`config.mk`:
```
export PLATFORM = ihp-sg13g2
export DESIGN_NAME = arith_unit_arbiter
export DESIGN_NICKNAME = d
export VERILOG_FILES = /design/src/rtl/arith_unit_arbiter.sv
export SDC_FILE = /design/constraint.sdc
export NUM_CORES = 1
export LEC_CHECK = 0
export BUFFER_PORTS_ARGS = -buffer_cell sg13g2_buf_2
export CORE_ASPECT_RATIO = 2
export CORE_MARGIN = 35
export CORE_UTILIZATION = 50
export DETAILED_ROUTE_END_ITERATION = 7
export PLACE_DENSITY = 0.83
export SYNTH_ARGS = -nofsm -noshare
export SYNTH_HDL_FRONTEND = slang
export SYNTH_SLANG_ARGS = --single-unit
export TNS_END_PERCENT = 5
```
`constraint.sdc`:
```
create_clock -name clk -period 1.05 [get_ports clk]
set_input_delay 0.1575 -clock clk [delete_from_list [all_inputs] [get_ports clk]]
set_output_delay 0.1575 -clock clk [all_outputs]
set_load 0.05 [all_outputs]
```
`src/rtl/arith_unit_arbiter.sv`:
```
// arith_unit_arbiter: round-robin share of one registered arithmetic unit
// between two requesters, with a valid/ready tagged response channel.
//
// Ports:
//   clk, RST (sync, active-high)
//   req{0,1}_valid/_ready/_a/_b/_fun  : requester command channels
//   resp_valid/_ready/_id/_data/_err  : tagged result channel
//   alu_a/_b/_fun/_en, alu_out/_flag  : arithmetic unit interface
//   busy                              : high outside IDLE
//
// Optional build macro ARITH_DIV_ZERO_CHECK_EN: when defined, a divide
// with b=0 is answered directly with an error and never reaches the unit.
module arith_unit_arbiter #(
  parameter int WIDTH = 16
) (
  input  logic               clk,
  input  logic               RST,
  input  logic               req0_valid,
  output logic               req0_ready,
  input  logic [WIDTH-1:0]   req0_a,
  input  logic [WIDTH-1:0]   req0_b,
  input  logic [1:0]         req0_fun,
  input  logic               req1_valid,
  output logic               req1_ready,
  input  logic [WIDTH-1:0]   req1_a,
  input  logic [WIDTH-1:0]   req1_b,
  input  logic [1:0]         req1_fun,
  output logic               resp_valid,
  input  logic               resp_ready,
  output logic               resp_id,
  output logic [2*WIDTH-1:0] resp_data,
  output logic               resp_err,
  output logic [WIDTH-1:0]   alu_a,
  output logic [WIDTH-1:0]   alu_b,
  output logic [1:0]         alu_fun,
  output logic               alu_en,
  input  logic [2*WIDTH-1:0] alu_out,
  input  logic               alu_flag,
  output logic               busy
);

  typedef enum logic [1:0] {
    IDLE,
    ISSUE,
    CAPTURE,
    RESP
  } state_e;

  state_e             state_q, state_d;
  logic               ptr_q, ptr_d;
  logic [WIDTH-1:0]   a_q, a_d;
  logic [WIDTH-1:0]   b_q, b_d;
  logic [1:0]         fun_q, fun_d;
  logic               id_q, id_d;
  logic [2*WIDTH-1:0] data_q, data_d;
  logic               err_q, err_d;

  logic               gnt_vld;
  logic               gnt_id;
  logic [WIDTH-1:0]   sel_a;
  logic [WIDTH-1:0]   sel_b;
  logic [1:0]         sel_fun;

  // Pointer only breaks ties; a lone request always wins.
  always_comb begin
    gnt_vld = req0_valid | req1_valid;
    gnt_id  = (req0_valid & req1_valid) ? ptr_q : req1_valid;
    sel_a   = gnt_id ? req1_a : req0_a;
    sel_b   = gnt_id ? req1_b : req0_b;
    sel_fun = gnt_id ? req1_fun : req0_fun;
  end

  // Ready is masked by RST so nothing looks accepted on a reset edge.
  assign req0_ready = (state_q == IDLE) & ~RST
                    & gnt_vld & ~gnt_id;
  assign req1_ready = (state_q == IDLE) & ~RST
                    & gnt_vld & gnt_id;

  always_comb begin
    state_d = state_q;
    ptr_d   = ptr_q;
    a_d     = a_q;
    b_d     = b_q;
    fun_d   = fun_q;
    id_d    = id_q;
    data_d  = data_q;
    err_d   = err_q;
    unique case (state_q)
      IDLE: begin
        if (gnt_vld) begin
          a_d     = sel_a;
          b_d     = sel_b;
          fun_d   = sel_fun;
          id_d    = gnt_id;
          state_d = ISSUE;
`ifdef ARITH_DIV_ZERO_CHECK_EN
          if (sel_fun == 2'b11 && sel_b == '0) begin
            data_d  = '0;
            err_d   = 1'b1;
            state_d = RESP;
          end
`endif
        end
      end
      ISSUE: begin
        state_d = CAPTURE;
      end
      CAPTURE: begin
        // A unit that fails to flag its result yields an error
        // response with a zeroed payload.
        data_d  = alu_flag ? alu_out : '0;
        err_d   = ~alu_flag;
        state_d = RESP;
      end
      RESP: begin
        if (resp_ready) begin
          ptr_d   = ~id_q;
          state_d = IDLE;
        end
      end
      default: state_d = IDLE;
    endcase
  end

  always_ff @(posedge clk) begin
    if (RST) begin
      state_q <= IDLE;
      ptr_q   <= 1'b0;
      a_q     <= '0;
      b_q     <= '0;
      fun_q   <= '0;
      id_q    <= 1'b0;
      data_q  <= '0;
      err_q   <= 1'b0;
    end else begin
      state_q <= state_d;
      ptr_q   <= ptr_d;
      a_q     <= a_d;
      b_q     <= b_d;
      fun_q   <= fun_d;
      id_q    <= id_d;
      data_q  <= data_d;
      err_q   <= err_d;
    end
  end

  assign alu_a      = a_q;
  assign alu_b      = b_q;
  assign alu_fun    = fun_q;
  assign alu_en     = (state_q == ISSUE);
  assign resp_valid = (state_q == RESP);
  assign resp_id    = id_q;
  assign resp_data  = data_q;
  assign resp_err   = err_q;
  assign busy       = (state_q != IDLE);

endmodule

```
## Word-level counts from Yosys, hierarchy flattened

Cells that the tools add are included.

| cells by class | value |
|---|---|
| divide/modulo/power cells | 0 |
| reductions and logical operators | 5 |
| bitwise gates (word level) | 10 |
| muxes and demuxes | 8 |
| equal/unequal tests | 5 |
| shifts and indexed selects | 0 |
| order comparisons | 0 |
| multiply operators | 0 |
| $add $sub $neg | 0 |

Operator list:

| operator | number |
|---|---|
| 2-to-1 mux 16 bit | 2 |
| 2-to-1 mux 32 bit | 1 |
| one-hot mux 2 bit (4 select lines) | 1 |
| 2-to-1 mux 2 bit | 3 |
| AND reduction 2 bit | 3 |
| bitwise AND 1 bit | 5 |
| equality test 2 bit, second input constant | 2 |
| NOT 1 bit | 4 |
| equality test 2 x 1 -> 1 bit, second input constant | 1 |
| logical NOT 2 bit | 1 |
| != test 2 x 1 -> 1 bit, second input constant | 1 |
| != test 2 bit, second input constant | 1 |
| nonzero test 2 bit | 1 |
| 2-to-1 mux 1 bit | 1 |
| bitwise OR 1 bit | 1 |

| storage, ports and cells | value |
|---|---|
| memories | 0 |
| flip-flop bits (word level) | 71 |
| bits in read-only memories | 0 |
| memory bits (writable) | 0 |
| word-level logic and storage cells | 36 |
| input port bits | 106 |
| bits in latches | 0 |
| output and inout bits | 73 |

## Longest topological paths before layout

Gate-level depths: netlist (run 1).

| depth | value |
|---|---|
| depth in word-level cells | 4 |
| gate-level depth with buffers | 6 |
| depth with buffers taken out | 4 |

## Worst setup path before layout (run 1)

Ideal clock, no wire load.

| path | value |
|---|---|
| kind | reg-to-output |
| start point | register state_q[1] |
| end point | output req1_ready |
| arrival | 1263 ps |
| buffers on the path | 1 |
| setup slack | -371 ps |
| data required time | 892 ps |
| stages on the path, launching flop included | 5 |
| cells stage by stage | dfrbpq_1 > nor2_2 > inv_2 > buf_2 > nor4_1 |

| on the way | value |
|---|---|
| cells in the longest elaborated chain, start to end | 4 |

RTL lines:

| what | RTL line | RTL |
|---|---|---|
| start: declaration | 49 | `state_e state_q, state_d;` |
| start signal: assignment | 136 | `state_q <= state_d;` |
| logical NOT 2 bit | 76 | `assign req1_ready = (state_q == IDLE) & ~RST` |
| bitwise AND 1 bit | 76 |  |
| bitwise AND 1 bit (2 in a row) | 77 | `& gnt_vld & gnt_id;` |
| end: declaration | 24 | `output logic req1_ready,` |

Every way passes these cells.

## Worst setup path in the final report (run 1)

| path | value |
|---|---|
| start point | register state_q[1] |
| end point | output req0_ready |

| on the way | value |
|---|---|
| cells in the longest elaborated chain, start to end | 4 |

RTL lines:

| what | RTL line | RTL |
|---|---|---|
| logical NOT 2 bit | 74 | `assign req0_ready = (state_q == IDLE) & ~RST` |
| bitwise AND 1 bit | 74 |  |
| bitwise AND 1 bit (2 in a row) | 75 | `& gnt_vld & ~gnt_id;` |
| end: declaration | 19 | `output logic req0_ready,` |

Every way passes these cells.

==> impl_metrics.csv, run 1 <==
group,metric,value,unit
place,io_buffers,178,
flow_run,cap_violations,0,
global_route,grt_antenna_before_repair,0,
clocking,cts.reportedPaths.clkPinSlew,30,ps
timing,drv_fanout,1,
detailed_routing,wl_per_cell,29.7,µm
timing,finalMaxSlewViolations,0,
timing,setup_violations,29,
synth,yosysSeqAreaShare,50.2,%
clocking,h-tree-depth,4,
min_path,hp-class,"primary input to flop",
timing,hold_viol_final,0,
global_route,grt_pass1_vias,4242,
synth,synthesis.area,6930,µm²
clocking,cts_buffers,17,
synth,syn_area_per_cell,16.6,µm²
cells_and_area,nNetsFinal,839,
critical_path,cp_cell_sequence,"nor2_2 > buf_8 > nand2b_2 > buf_8 > nor3_2 > buf_8",
detailed_routing,routed-wl-metal3,10700,µm
critical_path,cpMostUsedCell,"buf_8",
critical_path,crit_type,"flop to output pin",
global_route,grt_pass1_wl,31800,µm
critical_path,max_stage_delay,190,ps
die,die-area,36300,µm²
clocking,clk_latency,290,ps
critical_path,path_buf_inv,3,
global_route,grt_max_degree,17,
clocking,cts.sinks,71,
detailed_routing,finalWirelength,22000,µm
die,die_h,237,µm
timing,rsz0062_at_grt,"true",
place,gp_congestion,0.610,
die,tap_cells,0,
detailed_routing,first_pass_iters,5,
timing,min_period_over_period,112,%
clocking,root_buffer,"buf_8",
critical_path,start_kind,"flop",
detailed_routing,metal4_length,623,µm
global_route,overflow,0,
clocking,cts_tree,"built",
timing,max_freq,847,MHz
cells_and_area,post_route_cells_drive_above_1_share,34.3,%
critical_path,crit_start,"state_q[1]",
critical_path,reg2reg_from,"state_q[1]",
power,power_density,836,nW/µm²
critical_path,cp_top_family,"buffers and inverters",
detailed_routing,route.detailed.drc,0,
place,post-place-ws,6.73,ps
timing,slew_headroom,93.0,%
die,rows,43,
timing,clock_skew,4.95,ps
timing,worst_slack,-131,ps
cells_and_area,antenna_cells,0,
place,place_area,9300,µm²
power,leakage,280,nW
power,ir_drop,21.9,mV
critical_path,required,890,ps
cells_and_area,n_fill_cell,558,
detailed_routing,via_per_inst,5.55,
detailed_routing,ant_nets,0,
die,core,13500,µm²
critical_path,crit_fanout,2,
synth,syn_inst,418,
synth,synth-seq-cells,71,
place,dpl.hpwl,18000,µm
critical_path,slowest_stage,"dfrbpq_2",
run_status,outcome,"finished, violations left",
run_status,violations,"fanout limit, setup timing",
timing,period_minus_slack,1180,ps
detailed_routing,route.vias.total,4109,
die,initial_core_util,51.4,%
critical_path,cp-end-kind,"output pin",
min_path,min_from,"alu_out[1]",
timing,worstMarginPinSlew,176,ps
detailed_routing,drtIter0Drc,271,
die,ios,179,
synth,synthDistinctLibCells,22,
clocking,clockBufferDepth,2,
critical_path,cp.arrival,1020,ps
cells_and_area,final_area,10500,µm²
die,die_x,153,µm
cells_and_area,syn_to_final_growth,51.3,%
timing,whs,46.5,ps
global_route,grt.total_usage,8.07,%
synth,yosysWarningCount,1,
detailed_routing,metal2Wirelength,10600,µm
-- layer usage --
metal / part of all wire, % / GRT usage (%) / vias up
Metal5: 0 / 0 / -
Metal4: 2.8 / 0 / 0
Metal3: 49 / 14.0 / 120
Metal2: 48 / 18.7 / 1846
Metal1: - / - / 2143
-- cells in the final DEF, fill, tap and decap left out, drive strengths merged --
cell type / n
tiehi: 71
a221oi: 68
inv: 48
nor2: 5
nor2b: 2
and3: 1
nand2b: 5
o21ai: 36
nor3: 3
or2: 1
nor4: 1
a21oi: 35
dfrbpq: 71
nand2: 32
and2: 36
nand3: 33
buf: 292
-- cells by family (layout without fill, tap and decap cells) --
family                 count (synthesis)  count (layout)  share of synthesized area (%)
other                                  1              71                          0.105
and+or+nand+nor                      119             119                           14.8
buffers and inverters                 88             340                           11.4
AOI/OAI and AO/OA                    139             139                           23.5
DFF                                   71              71                           50.2
-- power by group --
| part | switching, mW | internal (mW) |
|---|---|---|
| logic | 0.920 | 0.612 |
| clock network | 0.936 | 2.30 |
| registers | 0.0732 | 3.93 |
| total | 1.93 | 6.84 |
-- tightest hold or removal path, stage by stage --
cell and delay, ps:
buf_2 60, nand3_1 40, a21oi_1 50
-- area by class of cell --
type | count | area [µm²] | share of cell area [%]
Multi-Input combinational cell | 258 | 2690 | 25.6
Inverter | 39 | 221 | 2.11
Clock buffer | 17 | 749 | 7.14
Tie cell | 71 | 515 | 4.91
Timing Repair Buffer | 275 | 2780 | 26.5
Sequential cell | 71 | 3480 | 33.2
Clock inverter | 9 | 49.0 | 0.467
-- per-stage QoR --
| stage | utilization [%] | power, mW | std cells | setup TNS (ps) |
|---|---|---|---|---|
| floorplan | - | 4.90 | 488 | -82.6 |
| global placement | 68.9 | 5.35 | 698 | 0 |
| detailed placement | 68.9 | 5.38 | 698 | 0 |
| CTS | 76.7 | 8.73 | 741 | -843 |
| global route | 77.7 | 9.05 | 740 | -5140 |
| finish | 77.7 | 8.77 | 740 | -1060 |
-- repair_timing --
| action | CTS | global route |
|---|---|---|
| pin swaps | 3 | 30 |
| endpoints found under the hold margin | 0 | 0 |
| gates resized for setup | 24 | 23 |
| setup buffers | 17 | 2 |
| hold buffers | 0 | 0 |
| endpoints found under the setup margin | 4 | 68 |
-- worst paths after layout --
kind	depth (start not counted)	endpoint	slack (ps)
min reg2reg	2	resp_data[27]	290
min	3	resp_data[1]	50
max	6	req0_ready	-130
max reg2reg	7	alu_b[5]	-50
-- state kept, by name (all words and copies together) (netlist names) --
register and flops:
resp_data 32, ptr_q 1, alu_fun 2, state_q 2, alu_b 16, resp_id 1, resp_err 1, alu_a 16
-- cell usage after synthesis --
library cell | n | area, µm²
and3_1 | 1 | 12.7
nand3_1 | 33 | 299
o21ai_1 | 36 | 327
nor4_1 | 1 | 10.9
buf_4 | 3 | 43.5
nand2_1 | 32 | 232
buf_1 | 18 | 131
nor2b_1 | 2 | 18.1
nor3_1 | 3 | 27.2
buf_2 | 18 | 163
or2_1 | 1 | 9.07
a21oi_1 | 35 | 318
inv_1 | 36 | 196
nor2_2 | 2 | 21.8
nor2_1 | 3 | 21.8
a221oi_1 | 68 | 987
buf_8 | 10 | 236
nand2b_1 | 5 | 45.4
inv_2 | 3 | 21.8
dfrbpq_1 | 71 | 3480
and2_1 | 36 | 327
tiehi | 1 | 7.26
(Power assumes the default switching activity.)
==> inputs of run 2 (changes only) <==
--- a/config.mk
+++ b/config.mk
@@ -5,11 +5,13 @@
 export SDC_FILE = /design/constraint.sdc
 export NUM_CORES = 1
 export LEC_CHECK = 0
-export BUFFER_PORTS_ARGS = -buffer_cell sg13g2_buf_2
+export BUFFER_PORTS_ARGS = -buffer_cell sg13g2_buf_4
 export CORE_ASPECT_RATIO = 2
 export CORE_MARGIN = 35
 export CORE_UTILIZATION = 50
 export DETAILED_ROUTE_END_ITERATION = 7
+export GPL_ROUTABILITY_DRIVEN = 0
+export MAX_ROUTING_LAYER = Metal4
 export PLACE_DENSITY = 0.83
 export SYNTH_ARGS = -nofsm -noshare
 export SYNTH_HDL_FRONTEND = slang
==> run 2 against run 1 <==
  * The run still ends with fanout limit, setup timing unresolved
  * Cell count fell by 1.8%
  * Clock-buffer cell count did not move
  * Non-clock buffer count fell by 13
  * First-iteration DRC count rose by 28%
  * Global-route usage rose by 3.7 points
  * Worst hold slack got worse by 13 ps
  * Worst setup slack got worse by 7.3 ps
  * Cell area rose by 6.6%
  * Combinational power rose by 6%
  * Clock power barely moved
  * Sequential share of layout area fell by 2.1 points
  * Clock skew barely moved
  * Critical path type unchanged
  * Critical endpoint unchanged
  * Largest cell class unchanged
  * Largest power group unchanged
==> impl_metrics.csv, run 2 (same netlist as run 1, synthesis figures left out) <==
group,metric,value,unit
detailed_routing,ant_nets,0,
power,leakage,260,nW
die,tap_cells,0,
cells_and_area,utilization,82.9,%
detailed_routing,route.detailed.drc,0,
critical_path,r2r-end,"alu_b[8]",
clocking,cts.reportedPaths.clkPinSlew,30,ps
critical_path,crit_path_end,"req0_ready",
die,ios,179,
global_route,grt_pass1_wl,33100,µm
detailed_routing,wl_per_cell,31.4,µm
detailed_routing,via_per_inst,5.75,
timing,finalMaxSlewViolations,0,
global_route,grt_pass1_vias,4214,
critical_path,slowest_stage,"dfrbpq_2",
clocking,cts.sinks,71,
power,power.internal,6.94,mW
power,combinationalPowerShare,18.2,%
clocking,clockBufferDepth,2,
clocking,root_buffer,"buf_8",
timing,rsz0062_at_grt,"true",
timing,max_freq,841,MHz
timing,slew_headroom,92.3,%
timing,min_period_over_period,113,%
clocking,cts_tree,"built",
critical_path,cp.depth,5,
detailed_routing,first_pass_iters,5,
critical_path,crit_fanout,3,
die,initial_core_util,51.4,%
clocking,clk_latency,290,ps
power,ir_drop,18.3,mV
global_route,grtUsagemetal4,0.0614,%
power,sw_frac_of_total,21.9,%
run_status,outcome,"finished, violations left",
die,die_h,237,µm
critical_path,start_kind,"flop",
cells_and_area,largest_reg_flops,32,
place,dpl.hpwl,19100,µm
critical_path,max_stage_delay,190,ps
die,core,13500,µm²
detailed_routing,finalWirelength,22900,µm
flow_run,cap_violations,0,
power,p_clk_share,36.6,%
critical_path,r2r_cells,6,
critical_path,cp_cell_sequence,"nor2_2 > nand2b_1 > buf_8 > nor3_2 > buf_8",
critical_path,cp-end-kind,"output pin",
power,p_sw,1.94,mW
clocking,cts_buffers,17,
timing,worstMarginPinSlew,193,ps
die,die_x,153,µm
cells_and_area,nNetsFinal,826,
timing,whs,33.0,ps
critical_path,cp.arrival,1030,ps
detailed_routing,route.vias.total,4180,
global_route,grt_max_degree,17,
critical_path,reg2reg_from,"state_q[1]",
global_route,grt.total_usage,11.8,%
min_path,min_from,"RST",
critical_path,cpMostUsedCell,"buf_8",
critical_path,r2r_slack,-60,ps
critical_path,path_buf_inv,2,
cells_and_area,layout_common_cells,"buf_4, tiehi, dfrbpq_1",
timing,drv_fanout,1,
cells_and_area,post_route_cells_drive_above_1_share,33.1,%
timing,worst_slack,-138,ps
place,io_buffers,178,
global_route,grt_util_metal3,14.2,%
die,rows,43,
min_path,hp-class,"primary input to flop",
critical_path,cp_top_family,"simple AND/OR/NAND/NOR gates",
run_status,violations,"fanout limit, setup timing",
global_route,overflow,0,
clocking,cts-hold-fix-buffers,0,
timing,clock_skew,4.73,ps
global_route,grt_antenna_before_repair,0,
timing,setup_violations,24,
clocking,h-tree-depth,4,
power,seq_power_share,45.2,%
global_route,metal2_usage,20.5,%
cells_and_area,antenna_cells,0,
timing,hold_viol_final,0,
detailed_routing,drtIter0Drc,348,
cells_and_area,syn_to_final_growth,61.3,%
critical_path,crit_type,"flop to output pin",
timing,period_minus_slack,1190,ps
critical_path,crit_start,"state_q[1]",
cells_and_area,n_fill_cell,490,
power,power_density,794,nW/µm²
cells_and_area,final_common_cell,"buf_4",
global_route,grt.busiest_layer,"Metal2",
die,die-area,36300,µm²
critical_path,required,890,ps
[run 2: changes by cell type in the layout (fill, tap and decap cells not counted)]
cell	change
buf_2	-178
buf_4	+174
buf_8	-9
nand2b_1	+1
nand2b_2	-1
nor2b_1	-1
nor2b_2	+1
[run 2: timing repair]
action	in CTS	in global routing
setup buffers	6	5
pin swaps	4	6
endpoints found under the hold margin	0	0
setup endpoints to repair	5	64
gates resized for setup	16	11
[run 2: cell type report]
cell class	count	area, µm²	area share (%)
timing repair buffer	262	3480	31.1
clock buffer	17	749	6.70
inverter	39	221	1.98
multi-input combinational	258	2690	24.0
sequential	71	3480	31.1
tie	71	515	4.61
clock inverter	9	49.0	0.438
[run 2: worst min path at each step]
stage / to / slack [ps] / cells past startpoint
floorplan: resp_data[30] / 270 / 2
global placement: resp_data[18] / 280 / 2
detailed placement: resp_data[30] / 290 / 2
CTS: alu_a[5] / 20 / 2
global route: alu_a[5] / 10 / 2
finish: alu_a[5] / 30 / 2
[run 2: power groups by stage]
stage	Combinational, mW	Clock (mW)	Sequential (mW)
after global routing	1.73	3.41	4.02
after detailed placement	1.53	0	4.04
after global placement	1.50	0	4.04
after CTS	1.58	3.29	4.01
after floorplan	0.555	0	4.34
final	1.62	3.25	4.01
[run 2: per-layer routing]
layer | routed length (µm) | up-vias | share of wire, %
Metal1 | - | 2110 | -
Metal2 | 11400 | 1931 | 50
Metal5 | 0 | - | 0
Metal3 | 10800 | 139 | 47
Metal4 | 717 | 0 | 3.1
[run 2: metrics by stage]
step,setup TNS (ps),setup WS (ps),cells,area (µm²),power (mW)
floorplan,-82.6,-82.6,488,7460,4.90
global placement,0,63.6,691,10200,5.54
detailed placement,-1.84,-1.84,691,10200,5.57
CTS,-2190,-148,723,11100,8.89
global route,-3390,-211,727,11200,9.16
finish,-600,-138,727,11200,8.88
==> inputs of run 3 (changes only) <==
--- a/config.mk
+++ b/config.mk
@@ -16,4 +16,3 @@
 export SYNTH_ARGS = -nofsm -noshare
 export SYNTH_HDL_FRONTEND = slang
 export SYNTH_SLANG_ARGS = --single-unit
-export TNS_END_PERCENT = 5
==> run 3 against run 2 <==
  * The flow still finishes with violations (fanout limit, setup timing)
  * Cell area is 0.42% higher
  * Largest power group unchanged
  * Clock skew is 2.7 ps higher
  * Clock power hardly changed
  * Highest routed layer unchanged
==> impl_metrics.csv, run 3 (same netlist as run 1, synthesis figures left out) <==
group,metric,value,unit
timing,period_minus_slack,1190,ps
detailed_routing,finalWirelength,23000,µm
power,leakage,257,nW
critical_path,r2r_cells,6,
cells_and_area,antenna_cells,0,
timing,clock_skew,7.43,ps
place,post-place-ws,-1.84,ps
die,die_h,237,µm
detailed_routing,metal2Wirelength,11300,µm
timing,fin_setup_tns,-554,ps
detailed_routing,ant_nets,0,
global_route,grt_pass1_wl,33200,µm
clocking,cts.reportedPaths.clkPinSlew,30,ps
critical_path,crit_type,"flop to output pin",
timing,rsz0062_at_grt,"true",
min_path,hold_depth,2,
timing,worst_slack,-140,ps
global_route,overflow,0,
cells_and_area,syn_to_final_growth,62.0,%
die,die_x,153,µm
min_path,hold_end,"alu_a[5]",
clocking,h-tree-depth,4,
critical_path,reg2reg_from,"state_q[1]",
cells_and_area,post_route_cells_drive_above_1_share,33.1,%
timing,max_freq,840,MHz
place,dpl.hpwl,19100,µm
global_route,grt_antenna_before_repair,0,
detailed_routing,wl_per_cell,31.5,µm
timing,setup_violations,24,
power,power,8.90,mW
timing,min_period_over_period,113,%
timing,whs,33.5,ps
clocking,clk_latency,290,ps
run_status,violations,"fanout limit, setup timing",
cells_and_area,nNetsFinal,831,
critical_path,cp_cell_sequence,"nor2_2 > nand2b_1 > buf_8 > nor3_2 > buf_8",
cells_and_area,final_area,11200,µm²
timing,drv_fanout,1,
critical_path,required,890,ps
critical_path,r2r-end,"alu_b[8]",
timing,slew_headroom,92.5,%
detailed_routing,route.detailed.drc,0,
die,initial_core_util,51.4,%
die,tap_cells,0,
cells_and_area,seq_area,3480,µm²
detailed_routing,first_pass_iters,5,
global_route,grt.total_usage,11.8,%
flow_run,cap_violations,0,
die,ios,179,
detailed_routing,route.vias.total,4271,
detailed_routing,drtIter0Drc,327,
clocking,cts.sinks,71,
critical_path,cp.arrival,1030,ps
cells_and_area,largest_reg_flops,32,
cells_and_area,n_fill_cell,488,
timing,worstMarginPinSlew,188,ps
critical_path,crit_start,"state_q[1]",
cells_and_area,multiInputGateArea,2690,µm²
critical_path,r2r_slack,-60,ps
global_route,grt_pass1_vias,4230,
place,place_area,10200,µm²
clocking,root_buffer,"buf_8",
die,core,13500,µm²
global_route,grt_max_degree,17,
detailed_routing,via_per_inst,5.83,
place,io_buffers,178,
die,rows,43,
clocking,clockBufferDepth,2,
timing,hold_viol_final,0,
detailed_routing,metal4_length,840,µm
critical_path,slowest_stage,"dfrbpq_2",
critical_path,cpMostUsedCell,"buf_8",
critical_path,path_buf_inv,2,
cells_and_area,layout_common_cells,"buf_4, tiehi, a221oi_1, dfrbpq_1, buf_1",
detailed_routing,routed-wl-metal3,10900,µm
critical_path,max_stage_delay,190,ps
run_status,outcome,"finished, violations left",
clocking,cts-hold-fix-buffers,0,
power,ir_drop,18.3,mV
critical_path,cp-end-kind,"output pin",
timing,finalMaxSlewViolations,0,
min_path,min_from,"RST",
critical_path,start_kind,"flop",
clocking,cts_buffers,17,
cells_and_area,final_common_cell,"buf_4",
critical_path,crit_fanout,3,
critical_path,cp_top_family,"simple AND/OR/NAND/NOR gates",
clocking,cts_tree,"built",
min_path,hp-class,"primary input to flop",
die,die-area,36300,µm²
power,power_density,792,nW/µm²
==> run 3: final cells by class <==
cell class / count / area share, %
inverters: 39 / 1.97
clock buffers: 17 / 6.67
tie cells: 71 / 4.59
repair buffers: 267 / 31.4
flip-flops and latches: 71 / 31.0
clock inverters: 9 / 0.436
multi-input cells: 258 / 23.9
==> run 3: per-layer routing <==
layer | up-vias | track usage [%] | part of all wire [%]
Metal3 | 163 | 14.2 | 47
Metal5 | - | - | 0
Metal2 | 1982 | 20.6 | 49
Metal4 | 0 | 0.0614 | 3.6
Metal1 | 2126 | - | -
==> run 3: how the worst max path moves through the flow <==
stage                       endpoint  depth (start not counted)
final                     req0_ready                          5
after global routing      req0_ready                          5
after CTS                 req0_ready                          5
after detailed placement  alu_fun[1]                          6
after global placement      alu_a[7]                          6
after floorplan           req1_ready                          4
==> run 3: metrics by stage <==
step	cells	utilization, %
after floorplan	488	-
after global placement	691	75.5
after detailed placement	691	75.5
after CTS	725	82.3
after global routing	732	83.2
final	732	83.2
==> run 3: repair_timing <==
| action | CTS | global route |
|---|---|---|
| gates resized for setup | 15 | 13 |
| setup buffers | 8 | 9 |
| setup endpoints to repair | 5 | 63 |
| pin swaps | 3 | 12 |
==> run 3: report_power, final <==
group,switching [mW],total [mW],internal (mW)
registers,0.0813,4.01,3.93
logic,0.919,1.63,0.716
clock network,0.952,3.25,2.30
